==> config.mk <==
export PLATFORM = ihp-sg13g2
export DESIGN_NAME = mult_div_unit_flat
export DESIGN_NICKNAME = d
export VERILOG_FILES = /design/src/rtl/mdu_pkg.sv /design/src/rtl/mult_div_unit_if.sv /design/src/rtl/mdu_step.sv /design/src/rtl/mult_div_unit.sv /design/src/flat_wrapper.sv
export SDC_FILE = /design/constraint.sdc
export NUM_CORES = 1
export LEC_CHECK = 0
export ABC_AREA = 1
export BUFFER_PORTS_ARGS = -buffer_cell sg13g2_buf_2
export CORE_MARGIN = 22
export CORE_UTILIZATION = 35
export CTS_CLUSTER_SIZE = 8
export DETAILED_ROUTE_END_ITERATION = 10
export PLACE_DENSITY_LB_ADDON = 0.1
export SLEW_MARGIN = 20
export SYNTH_ARGS = -nofsm -noshare
export SYNTH_HDL_FRONTEND = slang
export SYNTH_SLANG_ARGS = --single-unit
==> constraint.sdc <==
create_clock -name clk -period 4.6 [get_ports clk]
set_input_delay 0.23 -clock clk [delete_from_list [all_inputs] [get_ports clk]]
set_output_delay 0.23 -clock clk [all_outputs]
set_load 0.1 [all_outputs]
==> src/rtl/mdu_pkg.sv <==
// mdu_pkg: shared op encodings, FSM state type and iteration count for mult_div_unit
package mdu_pkg;
  localparam int ITER = 32;
  localparam logic [1:0] OP_MULT  = 2'b00;
  localparam logic [1:0] OP_MULTU = 2'b01;
  localparam logic [1:0] OP_DIV   = 2'b10;
  localparam logic [1:0] OP_DIVU  = 2'b11;
  typedef enum logic [1:0] {IDLE, CALC, FIX} state_t;
endpackage

==> src/rtl/mult_div_unit_if.sv <==
// mult_div_unit_if: HI/LO unit bus; master drives start/op/rs_val/rt_val/mthi/mtlo/wr_data, slave drives busy/done/div_by_zero/hi/lo
interface mult_div_unit_if #(parameter int WIDTH = 32);
  logic             start;
  logic [1:0]       op;
  logic [WIDTH-1:0] rs_val;
  logic [WIDTH-1:0] rt_val;
  logic             mthi;
  logic             mtlo;
  logic [WIDTH-1:0] wr_data;
  logic             busy;
  logic             done;
  logic             div_by_zero;
  logic [WIDTH-1:0] hi;
  logic [WIDTH-1:0] lo;
  modport master (
    output start, op, rs_val, rt_val, mthi, mtlo, wr_data,
    input  busy, done, div_by_zero, hi, lo
  );
  modport slave (
    input  start, op, rs_val, rt_val, mthi, mtlo, wr_data,
    output busy, done, div_by_zero, hi, lo
  );
endinterface

==> src/rtl/mdu_step.sv <==
// mdu_step: one combinational shift-add (multiply) or restoring (divide) step; i_acc/i_opd/i_div in, o_acc next accumulator, o_q quotient bit
module mdu_step #(
  parameter int WIDTH = 32
) (
  input  logic [2*WIDTH-1:0] i_acc,
  input  logic [WIDTH-1:0]   i_opd,
  input  logic               i_div,
  output logic [2*WIDTH-1:0] o_acc,
  output logic               o_q
);
  logic [WIDTH:0] w_sum;
  logic [WIDTH:0] w_part;
  logic [WIDTH:0] w_trial;
  logic           w_ge;
  always_comb begin
    w_sum   = {1'b0, i_acc[2*WIDTH-1:WIDTH]} + (i_acc[0] ? {1'b0, i_opd} : '0);
    w_part  = i_acc[2*WIDTH-1:WIDTH-1];
    w_trial = w_part - {1'b0, i_opd};
    w_ge    = ~w_trial[WIDTH];
    o_q     = i_div & w_ge;
    o_acc   = i_div ? {(w_ge ? w_trial[WIDTH-1:0] : w_part[WIDTH-1:0]), i_acc[WIDTH-2:0], 1'b0}
                    : {w_sum, i_acc[WIDTH-1:1]};
  end
endmodule

==> src/rtl/mult_div_unit.sv <==
// mult_div_unit: iterative MULT/MULTU/DIV/DIVU into HI/LO; clk, rst_n (sync active-low), bus slave (start/op/rs_val/rt_val/mthi/mtlo/wr_data in, busy/done/div_by_zero/hi/lo out)
module mult_div_unit import mdu_pkg::*; #(
  parameter int WIDTH = 32,
  parameter int ITER  = mdu_pkg::ITER
) (
  input logic            clk,
  input logic            rst_n,
  mult_div_unit_if.slave bus
);
  localparam int CW = $clog2(ITER);
  localparam logic [CW-1:0] LAST = CW'(ITER - 1);
  state_t             r_state;
  logic [CW-1:0]      r_cnt;
  logic [2*WIDTH-1:0] r_acc;
  logic [2*WIDTH-1:0] w_acc;
  logic [2*WIDTH-1:0] w_prod;
  logic [WIDTH-1:0]   r_opd;
  logic [WIDTH-1:0]   r_rs;
  logic [WIDTH-1:0]   r_hi;
  logic [WIDTH-1:0]   r_lo;
  logic [WIDTH-1:0]   w_a;
  logic [WIDTH-1:0]   w_b;
  logic [WIDTH-1:0]   w_quo;
  logic [WIDTH-1:0]   w_rem;
  logic               r_div;
  logic               r_neg_q;
  logic               r_neg_r;
  logic               r_dz;
  logic               r_busy;
  logic               r_done;
  logic               r_dbz;
  logic               w_q;
  logic               w_div;
  logic               w_sgn;
  logic               w_sa;
  logic               w_sb;
  assign w_div  = bus.op == OP_DIV || bus.op == OP_DIVU;
  assign w_sgn  = bus.op == OP_MULT || bus.op == OP_DIV;
  assign w_sa   = w_sgn & bus.rs_val[WIDTH-1];
  assign w_sb   = w_sgn & bus.rt_val[WIDTH-1];
  assign w_a    = w_sa ? -bus.rs_val : bus.rs_val;
  assign w_b    = w_sb ? -bus.rt_val : bus.rt_val;
  assign w_prod = r_neg_q ? -r_acc : r_acc;
  assign w_quo  = r_neg_q ? -r_acc[WIDTH-1:0] : r_acc[WIDTH-1:0];
  assign w_rem  = r_neg_r ? -r_acc[2*WIDTH-1:WIDTH] : r_acc[2*WIDTH-1:WIDTH];
  mdu_step #(.WIDTH(WIDTH)) u_step (
    .i_acc (r_acc),
    .i_opd (r_opd),
    .i_div (r_div),
    .o_acc (w_acc),
    .o_q   (w_q)
  );
  always_ff @(posedge clk) begin
    r_done <= 1'b0;
    if (!rst_n) begin
      r_state <= IDLE;
      r_busy  <= 1'b0;
      r_dbz   <= 1'b0;
      r_hi    <= '0;
      r_lo    <= '0;
    end else begin
      case (r_state)
        IDLE: begin
          if (bus.start) begin
            r_state <= CALC;
            r_busy  <= 1'b1;
            r_cnt   <= '0;
            r_div   <= w_div;
            r_neg_q <= w_sa ^ w_sb;
            r_neg_r <= w_sa;
            r_dz    <= w_div && bus.rt_val == '0;
            r_rs    <= bus.rs_val;
            r_opd   <= w_div ? w_b : w_a;
            r_acc   <= {{WIDTH{1'b0}}, (w_div ? w_a : w_b)};
          end else begin
            if (bus.mthi) r_hi <= bus.wr_data;
            if (bus.mtlo) r_lo <= bus.wr_data;
          end
        end
        CALC: begin
          r_acc <= w_acc | (2*WIDTH)'(w_q);
          r_cnt <= r_cnt + 1'b1;
          if (r_cnt == LAST) r_state <= FIX;
        end
        FIX: begin
          r_state <= IDLE;
          r_busy  <= 1'b0;
          r_done  <= 1'b1;
          r_dbz   <= r_dz;
          r_hi    <= r_dz ? r_rs : r_div ? w_rem : w_prod[2*WIDTH-1:WIDTH];
          r_lo    <= r_dz ? '1 : r_div ? w_quo : w_prod[WIDTH-1:0];
        end
        default: r_state <= IDLE;
      endcase
    end
  end
  assign bus.busy        = r_busy;
  assign bus.done        = r_done;
  assign bus.div_by_zero = r_dbz;
  assign bus.hi          = r_hi;
  assign bus.lo          = r_lo;
endmodule

==> src/flat_wrapper.sv <==
// flat-port wrapper written by rule: the top's interface ports become plain ports
module mult_div_unit_flat import mdu_pkg::*;
#(
  parameter int WIDTH = 32,
  parameter int ITER  = mdu_pkg::ITER
)
  (clk, rst_n, bus_start, bus_op, bus_rs_val, bus_rt_val, bus_mthi, bus_mtlo, bus_wr_data, bus_busy, bus_done, bus_div_by_zero, bus_hi, bus_lo);
  mult_div_unit_if #(.WIDTH(WIDTH)) bus_i ();
  input logic clk;
  input logic rst_n;
  input wire logic [$bits(bus_i.start)-1:0] bus_start;
  input wire logic [$bits(bus_i.op)-1:0] bus_op;
  input wire logic [$bits(bus_i.rs_val)-1:0] bus_rs_val;
  input wire logic [$bits(bus_i.rt_val)-1:0] bus_rt_val;
  input wire logic [$bits(bus_i.mthi)-1:0] bus_mthi;
  input wire logic [$bits(bus_i.mtlo)-1:0] bus_mtlo;
  input wire logic [$bits(bus_i.wr_data)-1:0] bus_wr_data;
  output wire logic [$bits(bus_i.busy)-1:0] bus_busy;
  output wire logic [$bits(bus_i.done)-1:0] bus_done;
  output wire logic [$bits(bus_i.div_by_zero)-1:0] bus_div_by_zero;
  output wire logic [$bits(bus_i.hi)-1:0] bus_hi;
  output wire logic [$bits(bus_i.lo)-1:0] bus_lo;
  assign bus_i.start = bus_start;
  assign bus_i.op = bus_op;
  assign bus_i.rs_val = bus_rs_val;
  assign bus_i.rt_val = bus_rt_val;
  assign bus_i.mthi = bus_mthi;
  assign bus_i.mtlo = bus_mtlo;
  assign bus_i.wr_data = bus_wr_data;
  assign bus_busy = bus_i.busy;
  assign bus_done = bus_i.done;
  assign bus_div_by_zero = bus_i.div_by_zero;
  assign bus_hi = bus_i.hi;
  assign bus_lo = bus_i.lo;
  mult_div_unit #(.WIDTH(WIDTH), .ITER(ITER)) u_core (.clk(clk), .rst_n(rst_n), .bus(bus_i));
endmodule
After elaboration in Yosys (flattened, before gate mapping)
Index checks and enable logic that the tools add are counted.
Widths: inputs -> output; s select.
Storage, ports and cells
  bits in registers: 206
  output and inout bits: 67
  input bits: 103
Operators by class
  bitwise logic cells: 6
  add/sub/neg operators: 8
  mux-type cells: 30
  equal/unequal tests: 10
  reductions and logical operators: 14
Operators by type and width (number)
  $mux 32: 16
  $mux 64: 3
  $neg 32->32: 4
  $pmux 32 s2: 2
  $pmux 64 s2: 1
  $neg 64->64: 1
  $or 64x1->64: 1
  $add 32x33->33: 1
  $sub 33x32->33: 1
  $logic_not 32->1: 1
  $reduce_and 3->1: 4
  $pmux 5 s2: 1
  $ne 2x2->1 const B: 4
  $eq 2x2->1 const B: 3
  $add 5x1->5 const B: 1
  $eq 5x5->1 const B: 1
  $mux 5: 1
  $logic_not 2->1: 2
  $mux 2: 2
  $pmux 2 s2: 1
  $reduce_and 2->1: 2
  $reduce_bool 2->1: 2
  $and 1x1->1: 3
  $eq 2x1->1 const B: 1
  other kinds (7): 9

Longest topological paths before layout
Gate-level depths: netlist of the first run.
  depth after elaboration: 7
  mapped depth: 45
  mapped depth without buffers: 45

Cells and area by module
From an unflattened synthesis of the first run, not the netlist that was laid out.
Second synthesis, totals
  cell total of the unflattened synthesis: 2431
  area total of the unflattened synthesis: 29294.4 um^2
Modules (own cells, without submodules)
  mult_div_unit: sequential area each 10091.7 um^2, cells each 1659, area an instance 22563.6 um^2, instances 1
  mdu_step: sequential area each 0.0 um^2, cells each 772, area an instance 6730.8 um^2, instances 1

Worst setup path before layout of the first run
Ideal clock, no wire load.
  path type: register to register
  start: register u_core.r_acc[0]
  end: register u_core.r_hi[29] (netlist: u_core.bus.hi[29])
  arrival: 3.118 ns
  setup time: 0.124 ns
  buffers on the path: 3
  cell stages (with the launch flop): 36
  setup slack: 1.358 ns
  required time: 4.476 ns
  cells stage by stage: dfrbpq_1 -> buf_16 -> inv_16 -> nand3_1 -> nand2b_2 -> nor2_2 -> nand4_1 -> nor3_2 -> nand4_1 -> nor2_2 -> nand2_2 -> nor2_2 -> nand3_1 -> nor2_2 -> nand3_1 -> nor2_2 -> nand3_1 -> nand3b_1 -> inv_2 -> nand3_1 -> nor2_2 -> nand3_1 -> o21ai_1 -> buf_8 -> nand2_2 -> nand2_2 -> nand2b_2 -> nor2b_2 -> nand2_2 -> nor2b_2 -> o21ai_1 -> buf_4 -> nand3b_1 -> nand3_1 -> nand3_1 -> a21oi_2
On the way
  longest elaborated chain between the ends: 5
Ends and longest elaborated chain
  from (decl): line mult_div_unit.sv:14  | logic [2*WIDTH-1:0] r_acc;
  from (signal assigned): line mult_div_unit.sv:74  | r_acc <= {{WIDTH{1'b0}}, (w_div ? w_a : w_b)};
  from (signal assigned): line mult_div_unit.sv:81  | r_acc <= w_acc | (2*WIDTH)'(w_q);
  $neg 64->64: line mult_div_unit.sv:43  | assign w_prod = r_neg_q ? -r_acc : r_acc;
  $mux 64: line mult_div_unit.sv:43
  $mux 32 (2 in series): line mult_div_unit.sv:90  | r_hi <= r_dz ? r_rs : r_div ? w_rem : w_prod[2*WIDTH-1:WIDTH];
  $pmux 32 s2: line mult_div_unit.sv:62  | case (r_state)
  to (signal assigned): line mult_div_unit.sv:76  | if (bus.mthi) r_hi <= bus.wr_data;
  to (signal assigned): line mult_div_unit.sv:90
  to (decl): line mult_div_unit.sv:19  | logic [WIDTH-1:0] r_hi;
Every way passes these cells.
A chain may end at the register's enable or synchronous reset.

Worst setup path after layout of the first run
Same ends and word-level chain as after synthesis.

==> results.md, run 1 <==
* Clock Skews at 0.007563 ns
* CP startpoint kind: register
* Leakage at 3215 nW
* Clk Latency, worst-skew pair at 0.26 ns
* Layout area overhead at 13.43%
* Top Ports at 170
* Largest stage delay on the critical path at 0.27 ns
* GPL Wtd Cong at 0.5288
* NetSw at 3.216 mW
* Most common cell after layout, fill and taps aside: nand2_1
* FF+latch count, synth at 206
* Global-route wire length before repair at 124.3 mm
* Setup CP Type: reg -> reg
* Crit path DAT at 4.23 ns
* DR pass1 iterations at 6
* Initial antenna violation count at 0
* Leading area contributor after synthesis: dfrbpq_1
* Metal3 Wirelength at 36.92 mm
* Initial Util at 35.23%
* Syn avg cell area at 12.29 um2
* Synth top area cells: dfrbpq_1, nand2_1, o21ai_1, a21oi_1, nor2_1
* Top-area cell type share of the netlist area at 34.51%
* Post-Synthesis Cells at 2379
* Fin crit share at 88.89%
* Number of max-cap violations at 0
* Wl on Metal2 at 45.75 mm
* Total grt overflow at 0
* CTS clk-pin slew, worst paths at 0.03 ns
* Num Clock Sinks at 206
* Top Metal Used: Metal5
* Ys Warns at 1
* Hold-fix buffers, CTS at 0
* Well tap count at 0
* Worst-Margin Slew at 0.5132 ns
* Critical Path Sink Type: register
* Root Buffer: buf_16
* Detail Route Antenna Nets at 0
* CTS max path bufs at 3
* Peak supply drop at 7.619 mV
* CORE AREA at 83010 um2
* Final WL at 85.49 mm
* Vias in the first global route at 16.70k
* Cell Area, Synth at 29250 um2
* Clock network power share at 19.4%
* Slew margin rel. at 79.53%
* Switch share at 38.09%
* Vias at 16.73k
* FF-to-FF Start: u_core.r_acc[0]
* Most common cell on crit path: nand3_1
* Fin nets at 2878
* Final Hold Vio Count at 0
* Max-slew violations at 0
* Die boundary width at 333.1 um
* TritonCTS buffer count at 31
* Share of layout cells above drive strength 1 at 9.618%
* Synth Flop Type: dfrbpq_1
* Metal4 routed WL at 2.781 mm
* Row cnt at 76
* Detail Placement HPWL at 71.84 mm
* Remaining DRCs at 0
* Total Routing Usage GR at 9.817%
* Wire per inst at 30.80 um
* Critical path launch point: u_core.r_acc[0]
* Die height at 333.1 um
* Die Area at 110900 um2
* Crit-path slowest cell: dfrbpq_1
* HP Start: bus_rs_val[25]
* H-tree depth at 2
* Largest net degree at the start of global routing at 9
* Port-buffer cells at 169
* Critical path peak fanout at 6
* Seq/Total Area, Yosys at 34.51%
* Internal power at 5.225 mW
* Vias per inst at 6.028
* Max-fanout violation count at 0
* P per Cell Area at 254.6 nW/um2
* RSZ-0062 raised after global routing: false
* Setup_tns at 0 ns
* Final setup viols at 0
* Initial drt markers at 901
* Hold crit path type: in -> reg
* Synth cell types at 41
* Register share of total power at 39.9%
* Final core occ at 39.97%
* Status: finished, final reports clean
* Post-cts sizing count at 0
* Ant diodes at 0
* WP data required at 4.74 ns
* Most frequent cells in the layout: nand2_1, o21ai_1, a21oi_1, nor2_1
* TritonCTS clock tree: built
* Peak Freq at 244.6 MHz
* R2r setup slk at 0.51 ns
* Design Power at 8.445 mW
* Fin crit period at 4.089 ns
* Combinational fraction of design power at 40.7%
* Post-CTS Setup Inserts at 0
## power groups by stage
stage               clock (mW)  sequential (mW)  combinational (mW)
floorplan                    0             3.31                2.58
global placement             0             3.39                3.38
detailed placement           0             3.39                3.40
CTS                       1.66             3.37                3.42
global route              1.73             3.42                3.83
finish                    1.64             3.37                3.44
## registers in the layout (all words and copies together), names as in the netlist, 2 cells and up
signal / count
u_core.r_acc: 64
u_core.bus.hi: 32
u_core.bus.lo: 32
u_core.r_opd: 32
u_core.r_rs: 32
u_core.r_cnt: 5
u_core.r_state: 2
## cells by family after synthesis
logic type / Yosys count / synth area share [%]
AOI/OAI and AO/OA: 652 / 20.93
xor gates and xnor gates: 94 / 4.665
other: 1 / 0.02482
and+or+nand+nor: 1012 / 28.43
DFF: 206 / 34.51
muxes: 12 / 0.7445
buffers and inverters: 402 / 10.70
## per-layer routing
metal	track usage (%)	vias up
Metal1	-	8600
Metal2	24.52	7771
Metal3	15.51	357
Metal4	0.1570	5
Metal5	0	-
## metrics by stage
stage,cells,setup WS (ns),instance area [um2],hold slack (ns)
after detailed placement,2740,0.3876,31660,0.2834
after CTS,2774,0.3837,33160,0.1187
after global placement,2740,0.4773,31660,0.2767
after global routing,2776,0.01068,33180,0.1457
after floorplan,2584,1.358,30740,0.2655
final,2776,0.5109,33180,0.1689
## worst max-delay path: cells and delay by family (launching register included)
| family | cells | cell delay (ns) |
|---|---|---|
| AO/OA/AOI/OAI | 3 | 0.37 |
| flip-flops | 1 | 0.27 |
| buffers and inverters | 3 | 0.23 |
| AND/OR/NAND/NOR | 27 | 3.10 |
## cell usage after synthesis, types with 2 or more instances
| cell type | instances |
|---|---|
| a21o_1 | 20 |
| a21oi_1 | 273 |
| a21oi_2 | 2 |
| a22oi_1 | 66 |
| and2_1 | 6 |
| and3_1 | 3 |
| buf_1 | 145 |
| buf_16 | 3 |
| buf_2 | 4 |
| buf_4 | 8 |
| buf_8 | 20 |
| dfrbpq_1 | 206 |
| dlygate4sd2_1 | 2 |
| inv_1 | 194 |
| inv_2 | 23 |
| mux2_1 | 12 |
| nand2_1 | 365 |
| nand2_2 | 4 |
| nand2b_1 | 78 |
| nand2b_2 | 4 |
| nand3_1 | 157 |
| nand3b_1 | 19 |
| nand4_1 | 17 |
| nor2_1 | 233 |
| nor2_2 | 17 |
| nor2b_1 | 54 |
| nor2b_2 | 4 |
| nor3_1 | 41 |
| nor3_2 | 2 |
| nor4_1 | 5 |
| o21ai_1 | 290 |
| xnor2_1 | 63 |
| xor2_1 | 31 |
## final timing paths
| kind | endpoint | cells past startpoint |
|---|---|---|
| worst max register to register | u_core.bus.hi[29] | 33 |
| worst max-delay path | u_core.bus.hi[29] | 33 |
| worst min register to register | u_core.bus.busy | 2 |
| worst min-delay path | u_core.r_rs[25] | 3 |
## layout make-up
type / count / area, um2
Fill cell: 5533 / 49840
Multi-Input combinational cell: 1770 / 16020
Sequential cell: 206 / 10090
Timing Repair Buffer: 340 / 2778
Clock buffer: 33 / 1497
Tie cell: 206 / 1495
Inverter: 220 / 1286
Clock inverter: 1 / 7.258
Power figures use the tool's default switching activity.
==> run 2: changes to the inputs <==
--- a/config.mk
+++ b/config.mk
@@ -5,10 +5,10 @@
 export SDC_FILE = /design/constraint.sdc
 export NUM_CORES = 1
 export LEC_CHECK = 0
-export ABC_AREA = 1
 export BUFFER_PORTS_ARGS = -buffer_cell sg13g2_buf_2
 export CORE_MARGIN = 22
 export CORE_UTILIZATION = 35
+export CTS_BUF_LIST = sg13g2_buf_4 sg13g2_buf_8
 export CTS_CLUSTER_SIZE = 8
 export DETAILED_ROUTE_END_ITERATION = 10
 export PLACE_DENSITY_LB_ADDON = 0.1
==> run 2 against run 1 <==
  * Wire length is 16% higher
  * Power decreased by 12%
  * Sequential share of layout area down 1.4 points
  * First-iteration DRC count grew 31%
  * Clock-buffer cell count grew 1
  * Global-route usage up 0.88 points
  * Design area increased by 4.7%
  * Hold slack got worse by 0.017 ns
  * Non-clock buffer count rose by 44
  * Maximum frequency rose by 28%
  * Area after synthesis rose by 8.6%
  * Critical path type unchanged
  * Largest cell class unchanged
  * Largest power group unchanged
==> results.md, run 2 <==
* H-tree depth at 2
* Root Buffer: buf_8
* WHS Path Cells at 3
* GPL Wtd Cong at 0.5355
* Leakage at 3548 nW
* Synth Flop Type: dfrbpq_1
* Remaining DRCs at 0
* Final Hold Vio Count at 0
* Vias at 17.94k
* Initial drt markers at 1180
* Global-route wire length before repair at 141.4 mm
* Worst-Margin Slew at 0.6601 ns
* FF+latch count, synth at 206
* Die boundary width at 345.3 um
* Peak supply drop at 11.64 mV
* CTS max path bufs at 3
* Placed Instance Area at 33910 um2
* DR pass1 iterations at 5
* Layout area overhead at 9.355%
* Crit path DAT at 3.37 ns
* Ant diodes at 0
* Wire per inst at 35.98 um
* Port-buffer cells at 169
* Post-cts sizing count at 0
* Post-synth top cells: o21ai_1, buf_1, nand2_1, nor2_1, a21oi_1
* Well tap count at 0
* Hold crit path type: in -> reg
* Final WL at 99.46 mm
* Final setup viols at 0
* Fin crit period at 3.199 ns
* Synth top area cells: dfrbpq_1, o21ai_1, xnor2_1, a21oi_1, buf_1
* Total Routing Usage GR at 10.69%
* Post-Synthesis Cells at 2441
* Largest register FFs at 64
* Peak Freq at 312.6 MHz
* Most common cell in the netlist: o21ai_1
* RSZ-0062 raised after global routing: false
* Status: finished, final reports clean
* Leading area contributor after synthesis: dfrbpq_1
* Max-fanout violation count at 0
* Fin nets at 2862
* Number of max-cap violations at 0
* Most flops, register: u_core.r_acc
* Initial Util at 35.35%
* CTS clk-pin slew, worst paths at 0.04 ns
* Design Area, Final at 34740 um2
* Detail Route Antenna Nets at 0
* Final-layout fill cell count at 5964
* Top-area cell type share of the netlist area at 31.77%
* Critical Path Sink Type: register
* Setup WS post-layout at 1.401 ns
* Seq/Total Area, Yosys at 31.77%
* Detail Placement HPWL at 84.03 mm
* Top Ports at 170
* TritonCTS clock tree: built
* TritonCTS buffer count at 32
* CORE AREA at 89870 um2
* Die height at 345.3 um
* Fin crit share at 69.55%
* Setup_tns at 0 ns
* Clock Skews at 0.01937 ns
* Total grt overflow at 0
* Vias in the first global route at 17.64k
* Slew margin rel. at 73.67%
* Hold-fix buffers, CTS at 0
* Ys Warns at 1
* Row cnt at 79
* Syn avg cell area at 13.01 um2
* Critical path peak fanout at 8
* Max-slew violations at 0
* Vias per inst at 6.490
* Clk Latency, worst-skew pair at 0.31 ns
* Worst Reg2Reg Path Length in Cells at 16
* P per Cell Area at 214.1 nW/um2
* Share of layout cells above drive strength 1 at 7.923%
* Post-CTS Setup Inserts at 0
* Dpl ws at 1.477 ns
* Num Clock Sinks at 206
* Cell Area, Synth at 31770 um2
* Most common cell after layout, fill and taps aside: o21ai_1
* Synth cell types at 37
* Largest net degree at the start of global routing at 9
* Setup CP Type: reg -> reg
* WP data required at 4.77 ns
* Die Area at 119200 um2
* CP startpoint kind: register
* Initial antenna violation count at 0
* Most frequent cells in the layout: o21ai_1, nand2_1, nor2_1, buf_1, a21oi_1
[run 2: final timing paths]
check	from	end	slack, ns
worst max-delay path	u_core.r_opd[4]	u_core.r_acc[38]	1.40
worst min-delay path	bus_start	u_core.bus.busy	0.15
worst max register to register	u_core.r_opd[4]	u_core.r_acc[38]	1.40
worst min register to register	u_core.r_opd[4]	u_core.r_opd[4]	0.29
[run 2: logic make-up after synthesis]
group,count (synthesis),synth area share [%]
flops,206,31.77
mux,81,4.627
other cells,1,0.02285
compound gates,702,21.99
buf+inv,407,9.442
simple gates,820,21.91
xor+xnor,224,10.24
[run 2: cell type report]
cell class                      count  area [um2]  share of cell area, %
Multi-Input combinational cell   1827       18670                  53.74
Sequential cell                   206       10090                  29.05
Timing Repair Buffer              384        3094                  8.905
Tie cell                          206        1495                  4.304
Clock buffer                       34       802.0                  2.308
Inverter                          102       557.0                  1.603
Clock inverter                      5       30.84                0.08879
[run 2: layer usage]
metal	part of all wire (%)	wire length (um)	global-route usage, %
Metal4	4.0	4008	0.1577
Metal2	50	49330	25.36
Metal3	46	46020	17.97
Metal5	0.095	94	0
[run 2: worst max-delay path, stage by stage (launching register included)]
cell,delay [ns]
dfrbpq_1,0.19
buf_1,0.18
xor2_1,0.11
nor4_1,0.28
nand3_1,0.17
a21o_1,0.16
and4_1,0.15
or3_1,0.23
a22oi_1,0.20
or2_1,0.13
a221oi_1,0.06
nor3_1,0.40
buf_1,0.29
buf_1,0.23
nor3_1,0.10
xnor2_1,0.10
o21ai_1,0.09
[run 2: report_power, final]
group / total [mW] / switching, mW / internal, mW
combinational: 3.22 / 2.07 / 1.15
clock: 1.08 / 0.523 / 0.549
sequential: 3.14 / 0.299 / 2.84
[run 2: through the flow]
step | power, mW | cells | util [%] | hold slack [ns]
final | 7.439 | 2764 | 38.66 | 0.1518
after global routing | 7.868 | 2764 | 38.66 | 0.1270
after CTS | 7.416 | 2764 | 38.66 | 0.1178
after detailed placement | 6.347 | 2725 | 37.73 | 0.2805
after global placement | 6.346 | 2725 | 37.73 | 0.2750
after floorplan | 5.452 | 2646 | - | 0.2626
